The PDK used here is IHP SG13G2 with a modified .lib file: the timing, capacitance and power values were changed, while the .lef, .gds and wire RC files are unchanged. All results below are for the modified .lib, and differ from what the original PDK gives.

### src/rtl/seq_addsub.sv
// Sequential digit-serial add/subtract unit: DIGIT bits per clock, LSB first, start/done handshake.
// Optional macro SEQ_ADDSUB_SAT_EN enables unsigned saturation of the result on completion.
module seq_addsub #(
  parameter int WIDTH = 8,
  parameter int DIGIT = 1
) (
  input  logic             clk,
  input  logic             rst_n,
  input  logic             start,
  input  logic             mode,
  input  logic [WIDTH-1:0] a,
  input  logic [WIDTH-1:0] b,
  input  logic             c_in,
  output logic             busy,
  output logic             done,
  output logic [WIDTH-1:0] s,
  output logic             c_out
);

  localparam int N  = WIDTH / DIGIT;
  localparam int CW = (N > 1) ? $clog2(N) : 1;
  localparam logic [CW-1:0] LAST = CW'(N - 1);

  localparam logic [0:0] IDLE = 1'b0;
  localparam logic [0:0] RUN  = 1'b1;

  logic [0:0]       state;
  logic [CW-1:0]    cnt;
  logic [WIDTH-1:0] a_sh;
  logic [WIDTH-1:0] b_sh;
  logic [WIDTH-1:0] acc;
  logic             carry;
  logic             sub;

  logic [DIGIT:0]   chunk;
  logic [WIDTH-1:0] acc_next;
  logic [WIDTH-1:0] result;
  logic             raw_c;

  // Subtraction runs as a + ~b + ~c_in, so b and c_in are inverted once at load time.
  always_comb begin
    chunk    = {1'b0, a_sh[DIGIT-1:0]} + {1'b0, b_sh[DIGIT-1:0]} + {{DIGIT{1'b0}}, carry};
    acc_next = (acc >> DIGIT) | (WIDTH'(chunk[DIGIT-1:0]) << (WIDTH - DIGIT));
    raw_c    = sub ? ~chunk[DIGIT] : chunk[DIGIT];
    result   = acc_next;
`ifdef SEQ_ADDSUB_SAT_EN
    if (raw_c) begin
      result = sub ? {WIDTH{1'b0}} : {WIDTH{1'b1}};
    end
`endif
  end

  always_ff @(posedge clk or negedge rst_n) begin
    if (!rst_n) begin
      state <= IDLE;
      cnt   <= '0;
      a_sh  <= '0;
      b_sh  <= '0;
      acc   <= '0;
      carry <= 1'b0;
      sub   <= 1'b0;
      busy  <= 1'b0;
      done  <= 1'b0;
      s     <= '0;
      c_out <= 1'b0;
    end else begin
      case (state)
        IDLE: begin
          done <= 1'b0;
          if (start) begin
            a_sh  <= a;
            b_sh  <= mode ? ~b : b;
            carry <= c_in ^ mode;
            sub   <= mode;
            acc   <= '0;
            cnt   <= '0;
            busy  <= 1'b1;
            state <= RUN;
          end
        end
        RUN: begin
          a_sh  <= a_sh >> DIGIT;
          b_sh  <= b_sh >> DIGIT;
          acc   <= acc_next;
          carry <= chunk[DIGIT];
          // Result registers are touched only on the final chunk so partial sums never leak out.
          if (cnt == LAST) begin
            s     <= result;
            c_out <= raw_c;
            done  <= 1'b1;
            busy  <= 1'b0;
            state <= IDLE;
          end else begin
            cnt <= cnt + CW'(1);
          end
        end
        default: state <= IDLE;
      endcase
    end
  end

endmodule

### config.mk
export PLATFORM = ihp-sg13g2
export DESIGN_NAME = seq_addsub
export DESIGN_NICKNAME = d
export VERILOG_FILES = /design/src/rtl/seq_addsub.sv
export SDC_FILE = /design/constraint.sdc
export NUM_CORES = 1
export LEC_CHECK = 0
export ABC_AREA = 1
export BUFFER_PORTS_ARGS = -buffer_cell sg13g2_buf_2
export CAP_MARGIN = 20
export CORE_UTILIZATION = 30
export DETAILED_ROUTE_END_ITERATION = 16
export LIB_FILES = /design/modified/sg13g2_stdcell_typ_1p20V_25C.lib
export PLACE_DENSITY = 0.57
export SLEW_MARGIN = 0
export SYNTH_ARGS = -nofsm -noshare
export SYNTH_HDL_FRONTEND = slang
export SYNTH_SLANG_ARGS = --single-unit
### constraint.sdc
create_clock -name clk -period 0.8 [get_ports clk]
set_input_delay 0.04 -clock clk [delete_from_list [all_inputs] [get_ports clk]]
set_output_delay 0.04 -clock clk [all_outputs]
set_load 0.01 [all_outputs]
### ihp-sg13g2_excerpts/config.mk
# From ihp-sg13g2/config.mk (excerpt)
# A value set with ?= is a default, which the design's own settings replace.
export DONT_USE_CELLS += \
sg13g2_lgcp_1 \
sg13g2_sighold \
sg13g2_slgcp_1 \
sg13g2_dfrbp_2
export CORE_MARGIN ?= 17.5
export PLACE_DENSITY ?= 0.65
export MIN_ROUTING_LAYER    ?= Metal2
export MAX_ROUTING_LAYER    ?= Metal5
### ihp-sg13g2_excerpts/tech.lef
# From ihp-sg13g2/lef/sg13g2_tech.lef (excerpt)
LAYER Metal1
  TYPE ROUTING ;
  DIRECTION HORIZONTAL ;
  PITCH 0.42 ;
  WIDTH 0.16 ;
END Metal1
LAYER Metal2
  TYPE ROUTING ;
  DIRECTION VERTICAL ;
  PITCH 0.48 ;
  WIDTH 0.20 ;
END Metal2
LAYER Metal3
  TYPE ROUTING ;
  DIRECTION HORIZONTAL ;
  PITCH 0.42 ;
  WIDTH 0.20 ;
END Metal3
LAYER Metal4
  TYPE ROUTING ;
  DIRECTION VERTICAL ;
  PITCH 0.48 ;
  WIDTH 0.20 ;
END Metal4
LAYER Metal5
  TYPE ROUTING ;
  DIRECTION HORIZONTAL ;
  PITCH 0.42 ;
  WIDTH 0.20 ;
END Metal5
# From ihp-sg13g2/lef/sg13g2_stdcell.lef (excerpt)
SITE CoreSite
  CLASS CORE ;
  SIZE 0.48 BY 3.78 ;
END CoreSite
### ihp-sg13g2_excerpts/setRC.tcl
# From ihp-sg13g2/setRC.tcl (excerpt)
# kohm/um and pF/um, for estimates until the routed wires are extracted.
set_layer_rc -layer Metal2 -resistance 2.53519E-03 -capacitance 1.69121E-04
set_layer_rc -layer Metal3 -resistance 1.54329E-03 -capacitance 1.82832E-04
set_layer_rc -layer Metal4 -resistance 6.31424E-04 -capacitance 1.66454E-04
set_layer_rc -layer Metal5 -resistance 6.84051E-04 -capacitance 8.57431E-05
set_wire_rc -signal -resistance 2.07259E-03 -capacitance 1.73072E-04
set_wire_rc -clock -resistance 2.48603E-03 -capacitance 1.44812E-04
### ihp-sg13g2_excerpts/modified/cells.lib
/* Modified .lib (not the original IHP SG13G2 values) */
/* An excerpt, not the whole library; the values are the modified ones that the flow read. Cells:
   for some kinds of gate, the type with the most total area after synthesis. It also covers part of
   the worst setup path after layout. Some of that path's arcs have their delay table, with only the
   index points near the path's slews and loads. Where several tables fit an arc's edges, the
   slowest sets its delay; tables that set no delay on this path are left out. The other tables are
   samples, cut to their first index points. Other cells, attributes and tables are omitted. */
/* /design/modified/sg13g2_stdcell_typ_1p20V_25C.lib (modified) */
library (sg13g2_stdcell_typ_1p20V_25C) {
  delay_model : table_lookup;
  capacitive_load_unit (1,pf);
  leakage_power_unit : "1pW";
  time_unit : "1ns";
  voltage_unit : "1V";
  input_threshold_pct_fall : 50;
  input_threshold_pct_rise : 50;
  nom_voltage : 1.2;
  output_threshold_pct_fall : 50;
  output_threshold_pct_rise : 50;
  slew_lower_threshold_pct_fall : 20;
  slew_lower_threshold_pct_rise : 20;
  slew_upper_threshold_pct_fall : 80;
  slew_upper_threshold_pct_rise : 80;
  power_lut_template (POWER_7x7ds1) {
    variable_1 : input_transition_time;
    variable_2 : total_output_net_capacitance;
  }
  lu_table_template (TIMING_DELAY_7x7ds1) {
    variable_1 : input_net_transition;
    variable_2 : total_output_net_capacitance;
  }
  power_lut_template (passive_POWER_7x1ds1) {
    variable_1 : input_transition_time;
  }
  cell (sg13g2_a21oi_1) {
    area : 9.072;
    pin (Y) {
      direction : "output";
      function : "!((A1*A2)+B1)";
      max_capacitance : 0.3;
      timing () {
        related_pin : "B1";
        timing_sense : negative_unate;
        timing_type : combinational;
        when : "(A1 * !A2)";
        cell_rise (TIMING_DELAY_7x7ds1) {
          index_1 ("0.0186, 0.0966");
          index_2 ("0.001, 0.0234");
          values ( \
            "0.0292062, 0.117402", \
            "0.047173, 0.140659" \
          );
        }
      }
    }
    pin (A1) {
      direction : "input";
      capacitance : 0.00304406;
    }
    pin (A2) {
      direction : "input";
      capacitance : 0.00307998;
    }
    pin (B1) {
      direction : "input";
      capacitance : 0.00290707;
    }
  }
  cell (sg13g2_a22oi_1) {
    area : 10.8486;
    cell_leakage_power : 119.424;
    pin (Y) {
      direction : "output";
      function : "!((A1*A2)+(B1*B2))";
      max_capacitance : 0.3;
      internal_power () {
        related_pin : "B2";
        rise_power (POWER_7x7ds1) {
          index_1 ("0.0186, 0.0966");
          index_2 ("0.001, 0.0234");
          values ( \
            "0.00225358, 0.00246638", \
            "0.00202296, 0.00226946" \
          );
        }
      }
    }
    pin (A1) {
      direction : "input";
      capacitance : 0.00313465;
    }
    pin (A2) {
      direction : "input";
      capacitance : 0.00312665;
    }
    pin (B1) {
      direction : "input";
      capacitance : 0.00306825;
    }
    pin (B2) {
      direction : "input";
      capacitance : 0.00304554;
    }
  }
  cell (sg13g2_buf_1) {
    area : 7.2576;
    pin (X) {
      direction : "output";
      function : "A";
      max_capacitance : 0.3;
      timing () {
        related_pin : "A";
        timing_sense : positive_unate;
        timing_type : combinational;
        cell_rise (TIMING_DELAY_7x7ds1) {
          index_1 ("0.0966, 0.174");
          index_2 ("0.0234, 0.039, 0.0648");
          values ( \
            "0.113413, 0.146585, 0.201164", \
            "0.129792, 0.162901, 0.217572" \
          );
        }
      }
    }
    pin (A) {
      direction : "input";
      capacitance : 0.00224076;
    }
  }
  cell (sg13g2_buf_8) {
    area : 23.5872;
    cell_leakage_power : 595.713;
    pin (X) {
      direction : "output";
      function : "A";
      max_capacitance : 2.4;
    }
    pin (A) {
      direction : "input";
      capacitance : 0.00848012;
    }
  }
  cell (sg13g2_dfrbpq_1) {
    area : 48.9888;
    cell_leakage_power : 469.675;
    pin (Q) {
      direction : "output";
      function : "IQ";
      max_capacitance : 0.3;
      timing () {
        related_pin : "CLK";
        timing_sense : non_unate;
        timing_type : rising_edge;
        cell_rise (TIMING_DELAY_7x7ds1) {
          index_1 ("0.0186, 0.0966");
          index_2 ("0.0234, 0.039, 0.0648");
          values ( \
            "0.132934, 0.158923, 0.202045", \
            "0.155821, 0.18188, 0.224788" \
          );
        }
      }
    }
    pin (CLK) {
      direction : "input";
      capacitance : 0.00332362;
      internal_power () {
        rise_power (passive_POWER_7x1ds1) {
          index_1 ("0.0186, 0.0966, 0.174");
          values ( \
            "0.00773276, 0.00746235, 0.00748083" \
          );
        }
      }
    }
    pin (D) {
      direction : "input";
      capacitance : 0.00170354;
    }
    pin (RESET_B) {
      direction : "input";
      capacitance : 0.00610399;
    }
    ff (IQ,IQN) {
      clear : "RESET_B'";
      clocked_on : "CLK";
      next_state : "D";
    }
  }
  cell (sg13g2_inv_1) {
    area : 5.4432;
    cell_leakage_power : 56.7029;
    pin (Y) {
      direction : "output";
      function : "!(A)";
      max_capacitance : 0.3;
    }
    pin (A) {
      direction : "input";
      capacitance : 0.0028101;
    }
  }
  cell (sg13g2_inv_8) {
    area : 18.144;
    pin (Y) {
      direction : "output";
      function : "!(A)";
      max_capacitance : 2.4;
      timing () {
        related_pin : "A";
        timing_sense : negative_unate;
        timing_type : combinational;
        cell_fall (TIMING_DELAY_7x7ds1) {
          index_1 ("0.0186, 0.0966, 0.174");
          index_2 ("0.001, 0.1872, 0.312");
          values ( \
            "0.0103591, 0.0470044, 0.0696449", \
            "0.0202051, 0.0766259, 0.101347", \
            "0.0251678, 0.0986908, 0.12776" \
          );
        }
      }
    }
    pin (A) {
      direction : "input";
      capacitance : 0.0220017;
    }
  }
  cell (sg13g2_mux2_2) {
    area : 19.9584;
    cell_leakage_power : 272.177;
    pin (X) {
      direction : "output";
      function : "(!S*A0)+(S*A1)";
      max_capacitance : 0.6;
      timing () {
        related_pin : "A0";
        timing_sense : positive_unate;
        timing_type : combinational;
        cell_rise (TIMING_DELAY_7x7ds1) {
          index_1 ("0.0186, 0.0966");
          index_2 ("0.001, 0.0468");
          values ( \
            "0.0621079, 0.115756", \
            "0.0881054, 0.142062" \
          );
        }
      }
    }
    pin (A0) {
      direction : "input";
      capacitance : 0.00255031;
    }
    pin (A1) {
      direction : "input";
      capacitance : 0.00264525;
    }
    pin (S) {
      direction : "input";
      capacitance : 0.00463881;
    }
  }
  cell (sg13g2_nand2_1) {
    area : 7.2576;
    cell_leakage_power : 80.4331;
    pin (Y) {
      direction : "output";
      function : "!(A*B)";
      max_capacitance : 0.3;
      timing () {
        related_pin : "A";
        timing_sense : negative_unate;
        timing_type : combinational;
        cell_rise (TIMING_DELAY_7x7ds1) {
          index_1 ("0.0186, 0.0966, 0.174");
          index_2 ("0.001, 0.0234");
          values ( \
            "0.0165841, 0.063408", \
            "0.0319051, 0.0945445", \
            "0.0395509, 0.119215" \
          );
        }
      }
    }
    pin (A) {
      direction : "input";
      capacitance : 0.00349198;
    }
    pin (B) {
      direction : "input";
      capacitance : 0.00360353;
    }
  }
  cell (sg13g2_nor2_1) {
    area : 7.2576;
    cell_leakage_power : 98.679;
    pin (Y) {
      direction : "output";
      function : "!(A+B)";
      max_capacitance : 0.3;
      timing () {
        related_pin : "B";
        timing_sense : negative_unate;
        timing_type : combinational;
        cell_fall (TIMING_DELAY_7x7ds1) {
          index_1 ("0.0966, 0.174");
          index_2 ("0.001, 0.0234");
          values ( \
            "0.0293736, 0.0814511", \
            "0.0370896, 0.104827" \
          );
        }
      }
    }
    pin (A) {
      direction : "input";
      capacitance : 0.00297987;
    }
    pin (B) {
      direction : "input";
      capacitance : 0.00286068;
    }
  }
  cell (sg13g2_nor2_2) {
    area : 10.8864;
    pin (Y) {
      direction : "output";
      function : "!(A+B)";
      max_capacitance : 0.3;
      timing () {
        related_pin : "A";
        timing_sense : negative_unate;
        timing_type : combinational;
        cell_rise (TIMING_DELAY_7x7ds1) {
          index_1 ("0.0186, 0.0966");
          index_2 ("0.001, 0.0234, 0.039, 0.0648");
          values ( \
            "0.0267883, 0.072218, 0.103061, 0.153844", \
            "0.0426551, 0.0930906, 0.124475, 0.175545" \
          );
        }
      }
    }
    pin (A) {
      direction : "input";
      capacitance : 0.00568725;
    }
    pin (B) {
      direction : "input";
      capacitance : 0.00549223;
    }
  }
  cell (sg13g2_o21ai_1) {
    area : 9.072;
    cell_leakage_power : 178.562;
    pin (Y) {
      direction : "output";
      function : "!((A1+A2)*B1)";
      max_capacitance : 0.3;
      timing () {
        related_pin : "A1";
        timing_sense : negative_unate;
        timing_type : combinational;
        cell_rise (TIMING_DELAY_7x7ds1) {
          index_1 ("0.0186, 0.0966, 0.174");
          index_2 ("0.001, 0.0234, 0.039");
          values ( \
            "0.0568153, 0.190083, 0.281336", \
            "0.0810461, 0.217627, 0.309121", \
            "0.0968014, 0.2412, 0.333029" \
          );
        }
      }
      internal_power () {
        related_pin : "B1";
        rise_power (POWER_7x7ds1) {
          index_1 ("0.0186, 0.0966, 0.174");
          index_2 ("0.001, 0.0234");
          values ( \
            "0.000949377, 0.00123727", \
            "0.000863401, 0.00110496", \
            "0.000946523, 0.00102387" \
          );
        }
      }
    }
    pin (A1) {
      direction : "input";
      capacitance : 0.00387728;
    }
    pin (A2) {
      direction : "input";
      capacitance : 0.00384169;
    }
    pin (B1) {
      direction : "input";
      capacitance : 0.00369107;
    }
  }
  cell (sg13g2_xnor2_1) {
    area : 14.5152;
    cell_leakage_power : 214.244;
    pin (Y) {
      direction : "output";
      function : "!(A^B)";
      max_capacitance : 0.3;
      timing () {
        related_pin : "A";
        timing_sense : non_unate;
        timing_type : combinational;
        cell_rise (TIMING_DELAY_7x7ds1) {
          index_1 ("0.0186, 0.0966");
          index_2 ("0.001, 0.0234, 0.039");
          values ( \
            "0.0375333, 0.128626, 0.190679", \
            "0.0565371, 0.150822, 0.213127" \
          );
        }
      }
    }
    pin (A) {
      direction : "input";
      capacitance : 0.00685858;
    }
    pin (B) {
      direction : "input";
      capacitance : 0.00620774;
    }
  }
}
The following results are with the modified .lib, not the original.
; ---- After elaboration in Yosys (flattened, before gate mapping)
; Cells that the tools add are included.
; W data, S select, Z words.
[word_totals]
register_bits = 41
output_inout_bits = 11
elab_cells = 48
[classes]
add_sub_neg = 3
eq_ne = 4
muxes = 21
n_bitwise = 5
n_reduce_logical = 4
[ops]
columns = cell, n
row1 = $pmux W8 S2, 3
row2 = $mux W8, 4
row3 = $not A8 Y8, 1
row4 = $or A7 B8 Y8, 1
row5 = $pmux W1 S2, 4
row6 = $reduce_and A2 Y1, 4
row7 = $mux W1, 7
row8 = $mux W3, 2
row9 = $pmux W3 S2, 1
row10 = $ne A2 B2 Y1 const B, 2
row11 = $add A3 B1 Y3 const B, 1
row12 = $eq A3 B3 Y1 const B, 1
row13 = $add A1 B1 Y2, 1
row14 = $add A2 B1 Y2, 1
row15 = $ne A2 B1 Y1 const B, 1
row16 = $not A1 Y1, 2
row17 = $xor A1 B1 Y1, 1

; ---- Logic depth before layout (Yosys ltp)
[depth]
depth_word = 4
mapped_depth = 6

; ---- Least setup slack after synthesis
; No wires, ideal clock.
[synth_timing]
path_kind = reg-to-reg
startpoint = reg cnt[1]
endpoint = reg s[0]
t_arrival_ns = 0.429
required_ns = 0.728
setup_slack_ns = 0.299
path_stages_with_launch = 4
period_less_slack_ns = 0.501
cell_sequence = dfrbpq_1 -> nand3_1 -> nor2_2 -> mux2_2
[synth_via]
elab_chain_cells = 2
[synth_rtl]
columns = item, line_no
row1 = start: declaration, 28  ; logic [CW-1:0] cnt;
row2 = start signal: assignment, 94  ; cnt <= cnt + CW'(1);
row3 = $eq A3 B3 Y1, 87  ; if (cnt == LAST) begin
row4 = $reduce_and A2 Y1 (no source line), -
row5 = end signal: assignment, 88  ; s <= result;
row6 = end: declaration, 16  ; output logic [WIDTH-1:0] s,
; Every way passes these cells.
; A chain may end at the register's enable or synchronous reset.

; ---- Worst setup path after layout
[layout_timing]
startpoint = reg state
endpoint = reg s[6]
[layout_via]
elab_chain_cells = 1
[layout_rtl]
columns = item, line_no
row1 = start: declaration, 27  ; logic [0:0] state;
row2 = start signal: assignment, 55  ; state <= IDLE;
row3 = start signal: assignment, 78  ; state <= RUN;
row4 = start signal: assignment, 92  ; state <= IDLE;
row5 = $reduce_and A2 Y1 (no source line), -
; Every way passes these cells.

; ---- Cells and area after synthesis, for the excerpt's cell types
[synth_cell_usage]
columns = cell, n, area_um2
row1 = dfrbpq_1, 40, 1959.6
row2 = o21ai_1, 21, 190.5
row3 = a22oi_1, 13, 141.0
row4 = nand2_1, 19, 137.9
row5 = xnor2_1, 8, 116.1
row6 = inv_1, 18, 98.0
row7 = a21oi_1, 9, 81.6
row8 = nor2_1, 11, 79.8
row9 = nor2_2, 5, 54.4
row10 = buf_8, 2, 47.2
row11 = mux2_2, 1, 20.0
row12 = inv_8, 1, 18.1
row13 = buf_1, 2, 14.5
row14 = other types (10), 19, 225.0
row15 = all cells, 169, 3183.8

; ---- Cell delays on the worst setup path of the routed design
; Loads are pin plus wire capacitance. Wire resistance can move a delay away from a plain table lookup.
[layout_path_start]
path_kind = reg-to-reg
launch_clock_arrival_ns = 0.1651
[layout_arcs]
columns = cell, arc, edges, wire_delay_in_ns, input_transition_ns, fanout, load_cap_pF, arc_delay_ns, out_arrival_ns
row1 = dfrbpq_1, CLK -> Q, rise -> rise, 0.0000, 0.0318, 8, 0.0536, 0.1870, 0.3521
row2 = inv_8, A -> Y, rise -> fall, 0.0004, 0.1328, 6, 0.0375, 0.0350, 0.3875
row3 = nor2_2, A -> Y, fall -> rise, 0.0004, 0.0243, 7, 0.0361, 0.0987, 0.4865
row4 = buf_1, A -> X, rise -> rise, 0.0003, 0.1116, 8, 0.0381, 0.1476, 0.6344
row5 = nor2_1, B -> Y, rise -> fall, 0.0006, 0.1222, 1, 0.0037, 0.0389, 0.6739
row6 = a21oi_1, B1 -> Y, fall -> rise, 0.0000, 0.0256, 1, 0.0041, 0.0432, 0.7171
[layout_capture]
t_arrival_ns = 0.7171
required_ns = 0.8938
setup_slack_ns = 0.1767

The following results are with the modified .lib, not the original.
==> impl_metrics.json <==
{
  "setup_violations": 0,
  "synth_area_per_cell_um2": 18.8,
  "yosysSeqAreaShare": 0.615,
  "drt_pass1_iterations": 6,
  "max_freq_mhz": 1600,
  "antenna_found_initial": 0,
  "n_fill_cell": 662,
  "worst-path-stages": 5,
  "drv_fanout": 0,
  "cp-end-kind": "flip-flop",
  "core_um2": 10100,
  "power_density_nw_per_um2": 1370,
  "slew_headroom": 0.930,
  "hold_start": "a[3]",
  "syn2layout_area_growth_pct": 15.6,
  "worst-path-buf-inv": 2,
  "initial_core_util": 0.315,
  "ir_drop_mv": 5.62,
  "r2r_slack_ns": 0.18,
  "synth_warnings": 1,
  "synth_cell_types": 23,
  "hold_class": "input port to flip-flop",
  "dieWidth_um": 138,
  "wire_per_inst_um": 23.5,
  "wl_mm": 5.23,
  "worst_slew_pin_slew_ns": 0.175,
  "die_y_um": 138,
  "clk_latency_ns": 0.17,
  "status": "finished, final reports clean",
  "slew_viol_final": 0,
  "hold_buffers": 2,
  "worstPathRequired_ns": 0.89,
  "drt_iter0_markers": 44,
  "final_cell_mix": "dfrbpq_1 (40), buf_2 (33), o21ai_1 (21), nand2_1 (19)",
  "crit_start": "state",
  "layout_commonest_cell": "dfrbpq_1",
  "final_layout_size_suffix_gt1_frac": 0.242,
  "fin_crit_sh": 0.779,
  "track_usage": 0.0397,
  "overflow": 0,
  "hold_violations": 0,
  "hpwl_mm": 4.00,
  "place_congestion": 0.470,
  "htreeDepth": 3,
  "crit_type": "flip-flop to flip-flop",
  "grt_pass1_wl_mm": 8.21,
  "setup_tns_ns": 0,
  "critPathLaunchType": "flip-flop",
  "ant_nets": 0,
  "vias_per_cell": 5.71,
  "r2r_cells": 5,
  "finalNetCount": 246,
  "syn_area_um2": 3180,
  "leakagePower_nw": 425,
  "grt_pass1_vias": 1332,
  "yosys_register_bits": 40,
  "clock-sinks": 40,
  "cp.arrival_ns": 0.72,
  "crit_chain": "inv_8 > nor2_2 > buf_1 > nor2_1 > a21oi_1",
  "ctsRootBufferMaster": "buf_4",
  "cts_buffer_depth": 2,
  "grt_start_max_net_pins": 9,
  "dieArea_um2": 19100,
  "core.rowCount": 26,
  "synth_fp_nets": 190,
  "finClkSkew_ns": 0.00366,
  "reg2reg_from": "state",
  "hold_ws_ns": 0.0115,
  "numCtsBuffers": 9,
  "netlist_instances": 169,
  "slowest_delay_ns": 0.19,
  "portBuffers": 31,
  "worstPathMaxFanout": 8,
  "min_period_ns": 0.623,
  "cts_setup_buffers": 0,
  "diodes": 0,
  "drc_errors": 0,
  "hold_depth": 3,
  "num_tap_cells": 0,
  "vias": 1273,
  "ctsResizeCount": 0,
  "cp_top_family": "flip-flops",
  "ioPinCount": 32,
  "rsz0062_at_grt": "no",
  "clk_pin_slew_ns": 0.03,
  "tritoncts": "built",
  "maxCapViolations": 0,
  "slowest_stage": "dfrbpq_1"
}
cell usage after synthesis:
library cell / number / share of area
mux2_1: 1 / 0.0057
dfrbpq_1: 40 / 0.62
nand3b_1: 1 / 0.0040
buf_8: 2 / 0.015
nor2b_1: 1 / 0.0028
mux2_2: 1 / 0.0063
inv_1: 18 / 0.031
a21o_1: 1 / 0.0040
buf_2: 4 / 0.011
buf_1: 2 / 0.0046
nand3_1: 3 / 0.0085
nor2_1: 11 / 0.025
nor2_2: 5 / 0.017
a22oi_1: 13 / 0.044
nor2b_2: 1 / 0.0040
xnor2_1: 8 / 0.036
nor3_1: 1 / 0.0028
o21ai_1: 21 / 0.060
a21oi_2: 4 / 0.018
nand2_1: 19 / 0.043
inv_8: 1 / 0.0057
xor2_1: 2 / 0.0091
a21oi_1: 9 / 0.026
power breakdown:
group	internal [mW]	total (mW)	switching, mW
sequential	2.74	3.05	0.309
combinational	0.458	1.33	0.873
clock	0.203	0.671	0.468
total	3.41	5.06	1.65
registers in the layout (all words and copies together), names as in the netlist, 3 cells and up:
register / count
a_sh: 8
b_sh: 8
s: 8
acc: 7
cnt: 3
cell families (layout without fill, tap and decap cells):
group / after synthesis / count (layout) / synth area share
compound gates: 48 / 48 / 0.152
simple gates: 42 / 42 / 0.108
flops: 40 / 40 / 0.615
buf+inv: 27 / 81 / 0.0672
xor+xnor: 10 / 10 / 0.0456
mux: 2 / 2 / 0.0120
per-stage QoR:
step	power, mW	cell area (um^2)	cells	setup slack [ns]	utilization
global route	5.43	3680	223	0.130	0.364
global placement	4.42	3520	212	0.192	0.348
floorplan	3.98	3180	169	0.299	-
finish	5.06	3680	223	0.177	0.364
CTS	5.12	3680	223	0.175	0.364
detailed placement	4.43	3520	212	0.181	0.348
final timing paths:
kind / endpoint
max reg2reg: s[6]
min reg2reg: cnt[2]
max in group asynchronous: cnt[2]
min in group asynchronous: b_sh[5]
max: s[6]
min: a_sh[3]
worst register-to-register path, stage by stage (launching register included):
cell and delay, ns:
dfrbpq_1 0.19, inv_8 0.04, nor2_2 0.10, buf_1 0.15
nor2_1 0.04, a21oi_1 0.04
cell type report:
type	instances	area, um^2	share of cell area
Clock buffer	9	131	0.0355
Inverter	19	116	0.0316
Timing Repair Buffer	53	463	0.126
Sequential cell	40	1960	0.533
Multi-Input combinational cell	102	1010	0.275
layer usage:
layer / up-vias / routed length [um] / track usage
Metal5: - / 0 / 0
Metal4: 0 / 74 / 0
Metal3: 16 / 2410 / 0.0646
Metal2: 557 / 2740 / 0.0984
Metal1: 700 / - / -
(Power assumes the default switching activity.)
